--- config.mk ---
export PLATFORM = asap7
export DESIGN_NAME = npu_sched_seq
export DESIGN_NICKNAME = d
export VERILOG_FILES = /design/src/rtl/npu_sched_seq.sv
export SDC_FILE = /design/constraint.sdc
export NUM_CORES = 1
export LEC_CHECK = 0
export BUFFER_PORTS_ARGS = -buffer_cell BUFx4_ASAP7_75t_R
export CAP_MARGIN = 20
export CORE_UTILIZATION = 35
export CORNER = BC
export CTS_CLUSTER_DIAMETER = 8
export DETAILED_ROUTE_END_ITERATION = 8
export PLACE_DENSITY = 0.51
export SYNTH_ARGS = -nofsm -noshare
export SYNTH_HDL_FRONTEND = slang
export SYNTH_SLANG_ARGS = --single-unit
--- constraint.sdc ---
# times in ps, capacitances in fF
create_clock -name CLK -period 260 [get_ports CLK]
set_clock_uncertainty 20 [all_clocks]
set_input_delay 52 -clock CLK [delete_from_list [all_inputs] [get_ports CLK]]
set_output_delay 52 -clock CLK [all_outputs]
set_load 5 [all_outputs]
--- src/rtl/npu_sched_seq.sv ---
// npu_sched_seq -- NPU schedule sequencer.
//
// Holds a program of control words {last, rpt, ctrl} and, on start, plays
// it back for a configurable number of iterations. Each word is held on the
// control outputs for rpt+1 cycles. Stall inserts bubbles, abort returns to
// IDLE. A one-cycle done pulse follows the final word.
//
// Optional feature: define NPU_SCHED_PERF_EN to build the active/stall
// cycle counters. When it is undefined those ports read as 0.
//
// Ports:
//   CLK, npu_rst                      clock, synchronous active-high reset
//   npu_sched_write_en / _din         append a word (IDLE only, not full)
//   npu_sched_start / _iter           start request and iteration count
//   npu_sched_stall / _abort          bubble insertion / run termination
//   npu_sched_busy / _done / _full    status (all registered)
//   npu_sched_*_en, *_sel*            registered control fields of the word
//   npu_sched_active_cycles           RUN cycles without stall
//   npu_sched_stall_cycles            RUN cycles with stall
//
// state | meaning
// IDLE  | program load allowed, waiting for start
// RUN   | playing words, outputs follow word[pc]
// DONE  | one cycle emitting the done pulse
module npu_sched_seq #(
   parameter int PE_SEL_W = 3,
   parameter int RPT_W    = 4,
   parameter int DEPTH    = 64,
   parameter int ADDR_W   = 6,
   parameter int ITER_W   = 8,
   localparam int CTRL_W  = 10 + 2*PE_SEL_W,
   localparam int WORD_W  = CTRL_W + RPT_W + 1
) (
   input  logic                CLK,
   input  logic                npu_rst,
   input  logic                npu_sched_write_en,
   input  logic [WORD_W-1:0]   npu_sched_din,
   input  logic                npu_sched_start,
   input  logic [ITER_W-1:0]   npu_sched_iter,
   input  logic                npu_sched_stall,
   input  logic                npu_sched_abort,
   output logic                npu_sched_busy,
   output logic                npu_sched_done,
   output logic                npu_sched_full,
   output logic                npu_sched_input_fifo_read_en,
   output logic                npu_sched_sigmoid_fifo_read_en,
   output logic                npu_sched_sigmoid_fifo_write_en,
   output logic                npu_sched_output_fifo_write_en,
   output logic [PE_SEL_W-1:0] npu_sched_pe_select_in,
   output logic                npu_sched_pe_write_en,
   output logic                npu_sched_acc_fifo_read_en,
   output logic                npu_sched_acc_fifo_write_en,
   output logic [PE_SEL_W-1:0] npu_sched_sigmoid_input_sel_pe,
   output logic                npu_sched_sigmoid_input_en,
   output logic [1:0]          npu_sched_sigmoid_function_sel,
   output logic [31:0]         npu_sched_active_cycles,
   output logic [31:0]         npu_sched_stall_cycles
);

   typedef enum logic [1:0] {S_IDLE, S_RUN, S_DONE} state_t;

   localparam logic [ADDR_W:0]   ONE_C   = (ADDR_W+1)'(1);
   localparam logic [ADDR_W:0]   DEPTH_C = (ADDR_W+1)'(DEPTH);

   state_t              state;
   logic [WORD_W-1:0]   mem [DEPTH];
   logic [ADDR_W:0]     count;
   logic [ADDR_W-1:0]   pc;
   logic [RPT_W-1:0]    rpt_cnt;
   logic [ITER_W-1:0]   iter_cnt;
   logic [CTRL_W-1:0]   ctrl_q;
   logic                busy_q, done_q, full_q;

   logic                wr_ok, start_ok, cur_last, at_end;
   logic [ADDR_W-1:0]   pc_inc;
   logic [ADDR_W:0]     last_idx;
   logic [CTRL_W-1:0]   cur_ctrl;
   logic [RPT_W-1:0]    nxt_rpt, first_rpt;

   assign wr_ok     = (state == S_IDLE) && npu_sched_write_en && !full_q;
   assign start_ok  = (state == S_IDLE) && npu_sched_start && !npu_sched_abort;
   assign pc_inc    = pc + ADDR_W'(1);
   assign last_idx  = count - ONE_C;
   assign cur_last  = mem[pc][WORD_W-1];
   assign cur_ctrl  = mem[pc][CTRL_W-1:0];
   assign nxt_rpt   = mem[pc_inc][CTRL_W +: RPT_W];
   assign first_rpt = mem[0][CTRL_W +: RPT_W];
   // The stored count bounds the program even when no word carries last.
   assign at_end    = cur_last || ({1'b0, pc} == last_idx);

   // Program storage has no reset; the write pointer alone defines contents.
   always_ff @(posedge CLK) begin
      if (!npu_rst && wr_ok)
         mem[count[ADDR_W-1:0]] <= npu_sched_din;
   end

   always_ff @(posedge CLK) begin
      if (npu_rst) begin
         state    <= S_IDLE;
         count    <= '0;
         pc       <= '0;
         rpt_cnt  <= '0;
         iter_cnt <= '0;
         ctrl_q   <= '0;
         busy_q   <= 1'b0;
         done_q   <= 1'b0;
         full_q   <= 1'b0;
      end else begin
         done_q <= 1'b0;
         if (wr_ok) begin
            count  <= count + ONE_C;
            full_q <= ((count + ONE_C) == DEPTH_C);
         end
         if (npu_sched_abort) begin
            state  <= S_IDLE;
            ctrl_q <= '0;
            busy_q <= 1'b0;
         end else begin
            case (state)
               S_IDLE: begin
                  ctrl_q <= '0;
                  busy_q <= 1'b0;
                  if (start_ok) begin
                     iter_cnt <= (npu_sched_iter == '0) ? ITER_W'(1) : npu_sched_iter;
                     pc       <= '0;
                     rpt_cnt  <= first_rpt;
                     state    <= (count != '0) ? S_RUN : S_DONE;
                  end
               end
               S_RUN: begin
                  if (npu_sched_stall) begin
                     ctrl_q <= '0;
                  end else begin
                     ctrl_q <= cur_ctrl;
                     busy_q <= 1'b1;
                     if (rpt_cnt != '0) begin
                        rpt_cnt <= rpt_cnt - RPT_W'(1);
                     end else if (!at_end) begin
                        pc      <= pc_inc;
                        rpt_cnt <= nxt_rpt;
                     end else if (iter_cnt > ITER_W'(1)) begin
                        // Wrap straight into word 0 so iterations run back to back.
                        iter_cnt <= iter_cnt - ITER_W'(1);
                        pc       <= '0;
                        rpt_cnt  <= first_rpt;
                     end else begin
                        state <= S_DONE;
                     end
                  end
               end
               S_DONE: begin
                  ctrl_q <= '0;
                  busy_q <= 1'b0;
                  done_q <= 1'b1;
                  state  <= S_IDLE;
               end
               default: state <= S_IDLE;
            endcase
         end
      end
   end

   assign npu_sched_busy                  = busy_q;
   assign npu_sched_done                  = done_q;
   assign npu_sched_full                  = full_q;
   assign npu_sched_input_fifo_read_en    = ctrl_q[0];
   assign npu_sched_sigmoid_fifo_read_en  = ctrl_q[1];
   assign npu_sched_sigmoid_fifo_write_en = ctrl_q[2];
   assign npu_sched_output_fifo_write_en  = ctrl_q[3];
   assign npu_sched_pe_select_in          = ctrl_q[PE_SEL_W+3:4];
   assign npu_sched_pe_write_en           = ctrl_q[PE_SEL_W+4];
   assign npu_sched_acc_fifo_read_en      = ctrl_q[PE_SEL_W+5];
   assign npu_sched_acc_fifo_write_en     = ctrl_q[PE_SEL_W+6];
   assign npu_sched_sigmoid_input_sel_pe  = ctrl_q[2*PE_SEL_W+6:PE_SEL_W+7];
   assign npu_sched_sigmoid_input_en      = ctrl_q[2*PE_SEL_W+7];
   assign npu_sched_sigmoid_function_sel  = ctrl_q[CTRL_W-1:CTRL_W-2];

`ifdef NPU_SCHED_PERF_EN
   logic [31:0] active_q, stall_q;

   always_ff @(posedge CLK) begin
      if (npu_rst || start_ok) begin
         active_q <= '0;
         stall_q  <= '0;
      end else if (state == S_RUN) begin
         if (npu_sched_stall) begin
            if (stall_q != '1) stall_q <= stall_q + 32'd1;
         end else begin
            if (active_q != '1) active_q <= active_q + 32'd1;
         end
      end
   end

   assign npu_sched_active_cycles = active_q;
   assign npu_sched_stall_cycles  = stall_q;
`else
   assign npu_sched_active_cycles = '0;
   assign npu_sched_stall_cycles  = '0;
`endif

endmodule

**After elaboration in Yosys (flattened, before gate mapping)**

Memories as Yosys holds them, arrays and structs flattened. A register that Yosys moved wholly into a read port is not among the register bits.
Index checks and enable logic that the tools add are counted.

- Memory bits (writable): 1344
- Memories: 1
- Word-level logic and storage cells: 86
- Bits in registers: 46
- Output and inout bits: 83
- Bits of input ports: 35

- Add/sub/neg operators: 5
- Reductions and logical operators: 22
- Mux-type cells: 35
- Bitwise gates (word level): 1
- Order comparisons: 1
- Equality and inequality tests: 12

Memory list:

| name | words | bits a word | rd ports | clocked after memory_dff | wr ports | RTL line | RTL |
|---|---|---|---|---|---|---|---|
| mem | 64 | 21 | 3 | 1 | 1 | 66 | `logic [WORD_W-1:0] mem [DEPTH];` |

Operators with widths:

| cell | number |
|---|---|
| $mux W8 | 6 |
| $mux W6 | 7 |
| $pmux W16 S2 | 1 |
| $mux W4 | 5 |
| $mux W16 | 1 |
| $pmux W8 S2 | 1 |
| $mux W2 | 6 |
| $ne A2 B2 Y1 const B | 6 |
| $pmux W6 S2 | 1 |
| $reduce_and A5 Y1 | 2 |
| $gt A8 B1 Y1 const B | 1 |
| $logic_not A8 Y1 | 1 |
| $pmux W4 S2 | 1 |
| $sub A8 B1 Y8 const B | 1 |
| $add A7 B1 Y7 const B | 1 |
| $eq A6 B7 Y1 | 1 |
| $eq A7 B7 Y1 const B | 1 |
| $reduce_and A7 Y1 | 1 |
| $reduce_bool A7 Y1 | 1 |
| $sub A7 B1 Y7 const B | 1 |
| $add A6 B1 Y6 const B | 1 |
| $reduce_and A6 Y1 | 1 |
| $logic_and A1 B1 Y1 | 5 |
| $mux W1 | 4 |
| 15 further kinds | 19 |

**Depth between registers and ports, before layout**

Gate-level depths: netlist (run 1).

- Word-level depth: 9
- Gate-level depth with buffers: 13

**Worst setup path after synthesis (run 1)**

No wires, ideal clock.

- Kind: reg-to-reg
- From: register pc[1]
- To: register rpt_cnt[1]
- Slack: -44.0 ps
- Stages on the path, launching flop included: 12
- Data arrival time: 268.9 ps
- Cells stage by stage: DFFHQNx1 > BUFx2 > NOR3x1 > NAND2x1 > NAND2x1 > BUFx3 > OR3x1 > OA211x2 > OR3x1 > OAI21x1 > AND4x1 > OA31x2

- Word-level cells in the longest chain between the ends: 6
- Elaborated cells on any way between the ends: 10

Ends and longest elaborated chain:

| item | RTL line | RTL |
|---|---|---|
| from (decl) | 68 | `logic [ADDR_W-1:0] pc;` |
| from (signal assigned) | 139 | `pc <= pc_inc;` |
| $add A6 B1 Y6 / $eq A6 B7 Y1 (equally long branches) | 82, 89 |  |
| $mem_v2 Z64 W21 / $logic_or A1 B1 Y1 (equally long branches) | -- |  |
| $mux W4 | 138 | `end else if (!at_end) begin` |
| $mux W4 | 136 | `if (rpt_cnt != '0) begin` |
| $mux W4 | 131 | `if (npu_sched_stall) begin` |
| $pmux W4 S2 | 119 | `case (state)` |
| to (signal assigned) | 126 | `rpt_cnt <= first_rpt;` |
| to (signal assigned) | 137 | `rpt_cnt <= rpt_cnt - RPT_W'(1);` |
| to (signal assigned) | 140 | `rpt_cnt <= nxt_rpt;` |
| to (decl) | 69 | `logic [RPT_W-1:0] rpt_cnt;` |

Several ways; a longest one is shown, not always the timed one. The select of a mux whose other input is x is not followed.
A chain may end at the register's enable or synchronous reset.

==> results.toml, run 1 <==
[status]
outcome = "finished, violations left"
violations = "setup timing"

[setup_path]
path_cells = "INVx4 -> BUFx4f -> BUFx12f -> BUFx6f -> OA211x2 -> OR3x1 -> AND3x1 -> OR3x1 -> AND3x1 -> OA21x2 -> OA21x2"
r2r_end = "ctrl_q[5]"
critical-path-max-stage-delay_ps = 52
cp.required_ps = 317
r2r_cells = 11
end_kind = "flop"
critPathKind = "flop to flop"
cp_max_fo = 39
cp.arrival_ps = 408
crit_path_top_delay_cell = "DFFHQNx3"
regToRegSetupSlack_ps = -91
start_kind = "flop"

[flow_run]
max-cap-violations = 0

[timing]
rsz0062_at_grt = "true"
setup_violations = 1196
relSlewSlack_pct = 39.9
worstMarginPinSlew_ps = 192
finalCritPeriodShare_pct = 135
post-route-min-period_ps = 351
layout_setup_ws_ps = -90.6
fmax_mhz = 2850
hold_viol = 0
drv_slew = 0

[floorplanning]
start_util_pct = 35.2
die-area_um2 = 2960
die_w_um = 54.4
num_io_pins = 118
coreArea_um2 = 2730
num_rows = 193
die_h_um = 54.4

[place]
detailedPlace.worstSlack_ps = -92.1
place_congestion = 0.590
port_buffers = 53
placed_area_um2 = 1010
hpwl_mm = 19.4

[grt]
grt_overflow = 0
grtUsageTotal_pct = 11.5
grt_pass1_vias = 60998
grt_pass1_wl_mm = 41.1
grt_max_degree = 54

[final_layout]
layout-drive-gt1-share_pct = 37.5
finish.instance_area_um2 = 1160
antenna_cells = 0
area_growth_pct = 20.3
final_nets = 8311

[drt]
vias = 74214
wl_m2_mm = 12.9
drt_iter0_drc = 1786
antenna_left = 0
routed-wl-m4_mm = 2.98
drt_first_pass_iters = 4
wl_per_cell_um = 3.45
drc_errors = 0
via_per_inst = 8.28
wl_m3_mm = 14.6
wl_mm = 30.9

[synth]
synth_top_flop_cell = "DFFHQNx1"
ys_types = 42
synth_cells = 7733
yosys_register_bits = 1396
yosys_warnings = 1
yosysSeqAreaShare_pct = 42.4
synth_area_um2 = 960
async_flop_share_pct = 0
syn_avg_cell_area_um2 = 0.124

[min_path]
worstHoldPathCells = 4
worstHoldStart = "npu_sched_din[4]"
hold_class = "input port to flop"
holdPathEnd = "mem[8][4]"

[clocking]
cts.path.max_buffers = 3
cts_sinks = 1396
htreeDepth = 3
cts_tree = "built"
cts-root-buf = "BUFx16f"
cts-buffers-inserted = 120
clock_latency_ps = 92
clk_pin_slew_worst_paths_ps = 14

[power_and_ir_drop]
max-vdd-ir-drop_v = 0.0115
p_leak_nw = 963
power.density_nw_per_um2 = 18400
[report_power, final]
part	switching, W	internal, W	leakage, nW	total (W)
Sequential	0.000125	0.00839	189	0.00852
Clock	0.00395	0.00738	70.4	0.0113
Combinational	0.000716	0.000701	703	0.00142
Total	0.00479	0.0165	963	0.0213
[per-layer routing]
metal / part of all wire, % / GRT usage (%) / vias to the layer above
M6: 0 / 0 / 0
M2: 42 / 29.2 / 42658
M3: 47 / 23.0 / 4359
M5: 1.5 / 1.37 / 4
M1: - / - / 26834
M7: 0 / 0 / -
M4: 9.6 / 2.51 / 359
[cell type report]
type / count / area, um^2
multi-input combinational: 4920 / 484
tie: 64 / 2.80
fill: 13140 / 1570
sequential: 1396 / 407
inverter: 606 / 26.8
clock buffer: 155 / 61.1
timing repair buffer: 1168 / 143
tap: 581 / 16.9
clock inverter: 75 / 14.0
[cell families (layout without fill, tap and decap cells)]
family | after synthesis | after routing | share of synthesized area [%]
and+or+nand+nor | 2521 | 2521 | 23.1
AOI/OAI and AO/OA | 2386 | 2386 | 25.3
buffers and inverters | 1416 | 2004 | 8.99
DFF | 1396 | 1396 | 42.4
xor gates and xnor gates | 13 | 13 | 0.219
other | 1 | 64 | 0.00456
[repair_timing]
item                                    in CTS  in global routing
hold buffers                               121                  0
gates resized for setup                    312                457
pin swaps                                   45                 97
hold endpoints to repair                   930                  0
setup buffers                               27                 79
endpoints found under the setup margin     705                880
gates cloned                                34                 79
[state kept, by name, indices dropped and copies added (netlist names), named ones only]
| register | flops |
|---|---|
| npu_sched_full | 1 |
| npu_sched_busy | 1 |
| ctrl_q | 16 |
| count | 7 |
| npu_sched_done | 1 |
| pc | 6 |
| rpt_cnt | 4 |
| state | 2 |
| iter_cnt | 8 |
| mem | 1344 |
[cell usage after synthesis, types with 47 or more instances]
cell type | count | share of area, %
OA211x2 | 575 | 7.0
NOR2x1 | 570 | 5.2
NAND2x1 | 1100 | 10
AND3x1 | 361 | 3.3
AO32x1 | 47 | 0.57
DFFHQNx1 | 1396 | 42
AO21x1 | 969 | 8.8
OR3x1 | 338 | 3.1
INVx1 | 606 | 2.8
OA21x2 | 699 | 7.4
BUFx2 | 790 | 6.0
AND2x2 | 75 | 0.68
[worst max-delay path by stage]
stage | to | cells after the start
floorplan | state[0] | 12
finish | ctrl_q[5] | 11
detailed placement | iter_cnt[6] | 9
global placement | iter_cnt[6] | 10
global route | ctrl_q[11] | 11
CTS | iter_cnt[4] | 13
[worst max-delay path, delay by kind of cell, from the launching register on]
family | cells | cell delay (ps)
simple gates | 4 | 86
buf+inv | 4 | 81
compound gates | 3 | 61
flops | 1 | 52
[placed cells by master, fill, tap and decap left out, types with 9 or more instances in the layout]
cell type	instances
BUFx16f	10
AO32x1	47
AOI21x1	11
BUFx24	126
AND2x2	53
INVx5	19
XNOR2x2	10
OR2x2	35
TIELOx1	64
AO221x1	9
INVx3	20
BUFx6f	364
NOR2x2	94
AND2x4	18
OR4x1	12
DFFHQNx1	1388
AND3x2	15
BUFx4f	47
BUFx12f	106
OR3x1	327
NAND2x1	955
OA211x2	575
BUFx3	450
NOR2x1	476
INVx2	9
AO21x1	964
AND4x1	9
OAI21x1	16
BUFx2	142
AND3x1	341
OA21x2	699
INVx1	593
CKINVDCx5p33	12
OA22x2	36
BUFx12	9
BUFx4	68
OR3x2	11
NAND2x2	145
[metrics by stage]
stage	hold slack [ps]	setup TNS, ps	instances	total power (W)	utilization (%)
after floorplan	16.5	-951	7796	0.00982	-
after global placement	24.0	-31219	8402	0.0101	37.1
after detailed placement	23.9	-31680	8402	0.0101	37.1
after CTS	0.124	-4949	8814	0.0213	40.9
after global routing	14.8	-16714	8965	0.0216	42.4
final	18.1	-16108	8965	0.0213	42.4
Note: power is estimated with default switching activity, not from simulation.
==> run 2, diff against run 1 <==
- TNS_END_PERCENT: unset -> 10
==> run 2 against run 1 <==
  * The flow still finishes with violations (setup timing)
  * Sequential power about the same
  * Total power decreased by 0.63%
  * Final cell count decreased by 1.4%
==> results.toml, run 2 (same netlist as run 1, synthesis figures left out) <==
[drt]
drc_errors = 0
drt_iter0_drc = 1772
wl_mm = 29.0
vias = 72150
drt_first_pass_iters = 5
antenna_left = 0
wl_per_cell_um = 3.28
via_per_inst = 8.17

[power_and_ir_drop]
pwr-share-comb_pct = 6.6
max-vdd-ir-drop_v = 0.0112
power.density_nw_per_um2 = 18800
clockPowerShare_pct = 53.1
p_switching_w = 0.00488
switching_share_pct = 23.1
p_int_w = 0.0162
pwr-share-seq_pct = 40.3
p_leak_nw = 901
total_power_w = 0.0211

[setup_path]
critPathKind = "flop to flop"
end_kind = "flop"
cp.arrival_ps = 403
start_kind = "flop"
cp_max_fo = 17
cp.required_ps = 324

[final_layout]
post-route-util_pct = 41.1
final_cell_mix = "DFFHQNx1 (1,389), NAND2x1 (1,073), AO21x1 (967)"
area_growth_pct = 16.9
final_common_cell = "DFFHQNx1"
layout-drive-gt1-share_pct = 34.1
largest_register_ffs = 1344
finish.instance_area_um2 = 1120
fillers = 13175
final_nets = 8187
antenna_cells = 0

[timing]
layout_setup_ws_ps = -78.4
worstMarginPinSlew_ps = 260
finalCritPeriodShare_pct = 130
rsz0062_at_grt = "true"
hold_viol = 0
setup_violations = 492
relSlewSlack_pct = 18.8
drv_slew = 0
fmax_mhz = 2960
post-route-min-period_ps = 338

[grt]
grt_pass1_vias = 60966
grt_overflow = 0
grtUsageTotal_pct = 11.1
grt_max_degree = 41
grt_pass1_wl_mm = 40.1

[clocking]
cts_tree = "built"
cts-root-buf = "BUFx16f"
cts-buffers-inserted = 118
htreeDepth = 3
cts.path.max_buffers = 3
clk_pin_slew_worst_paths_ps = 15
clock_latency_ps = 96
cts_sinks = 1396

[min_path]
hold_class = "input port to flop"

[status]
violations = "setup timing"
outcome = "finished, violations left"

[flow_run]
max-cap-violations = 0

[floorplanning]
die-area_um2 = 2960
die_w_um = 54.4
start_util_pct = 35.2
die_h_um = 54.4
num_io_pins = 118
num_rows = 193
coreArea_um2 = 2730

[place]
place_congestion = 0.594
port_buffers = 53
placed_area_um2 = 1010
hpwl_mm = 19.0
run 2: changes by cell type in the layout (fill, tap and decap cells not counted), moves of 46 or more:
cell / previous run / this run
NAND2x1: 955 / 1073
NAND2x2: 145 / 27
NOR2x1: 476 / 554
NOR2x2: 94 / 16
BUFx12f: 106 / 52
BUFx6f: 364 / 318
run 2: layer usage:
metal / track usage (%) / wire length [um] / vias up
M7: 0 / 0 / -
M1: - / - / 26582
M6: 0 / 0 / 0
M5: 1.38 / 476 / 0
M3: 22.4 / 13700 / 3924
M2: 28.2 / 12300 / 41320
M4: 2.25 / 2480 / 324
run 2: per-stage QoR:
stage / TNS [ps] / setup WS [ps] / hold WS, ps / std cells
final: -4808 / -78.4 / 16.4 / 8836
after global routing: -8110 / -78.7 / 9.44 / 8836
after CTS: -4725 / -68.6 / 0.0347 / 8793
after detailed placement: -30132 / -85.0 / 23.7 / 8400
after global placement: -29019 / -84.5 / 23.8 / 8400
after floorplan: -4532 / -36.0 / 16.5 / 7796
run 2: layout make-up:
class                      count  area, um^2  area share (%)
sequential                  1396         407            36.3
tap                          581        16.9            1.51
multi-input combinational   4921         472            42.1
clock inverter                84        17.9            1.59
tie                           64        2.80           0.250
clock buffer                 139        58.3            5.19
timing repair buffer        1045         120            10.7
inverter                     606        26.7            2.38
run 2: power by group through the flow:
stage	Clock [W]	Sequential (W)	Combinational, W
4_1_cts	0.0113	0.00851	0.00138
2_1_floorplan	0	0.00877	0.00105
6_report	0.0112	0.00851	0.00139
3_3_place_gp	0	0.00878	0.00131
5_1_grt	0.0116	0.00851	0.00145
3_5_place_dp	0	0.00878	0.00131
run 2: critical path: stages (launching register included):
cell and delay, ps:
DFFHQNx3 53, BUFx3 24, BUFx12f 18, BUFx12f 20, BUFx3 13, NAND2x1 5, OA211x2 25, OR3x1 22
AND3x1 17, OR3x2 30, AND3x4 24, OAI21x1 10, OA21x2 18, NOR2x1 7
run 2: final timing paths:
check               startpoint     endpoint  slack [ps]  cells after the start
min reg2reg        mem[35][11]  mem[35][11]          24                      2
max reg2reg               flop    ctrl_q[4]         -78                     13
min          npu_sched_din[12]  mem[19][12]          16                      5
max                       flop    ctrl_q[4]         -78                     13
run 2: timing repair:
| item | CTS | global route |
|---|---|---|
| gates resized for setup | 132 | 150 |
| pin swaps | 23 | 43 |
| hold buffers | 127 | 0 |
| setup buffers | 31 | 17 |
| gates cloned | 13 | 26 |
| setup endpoints to repair | 710 | 995 |
| hold endpoints to repair | 948 | 0 |
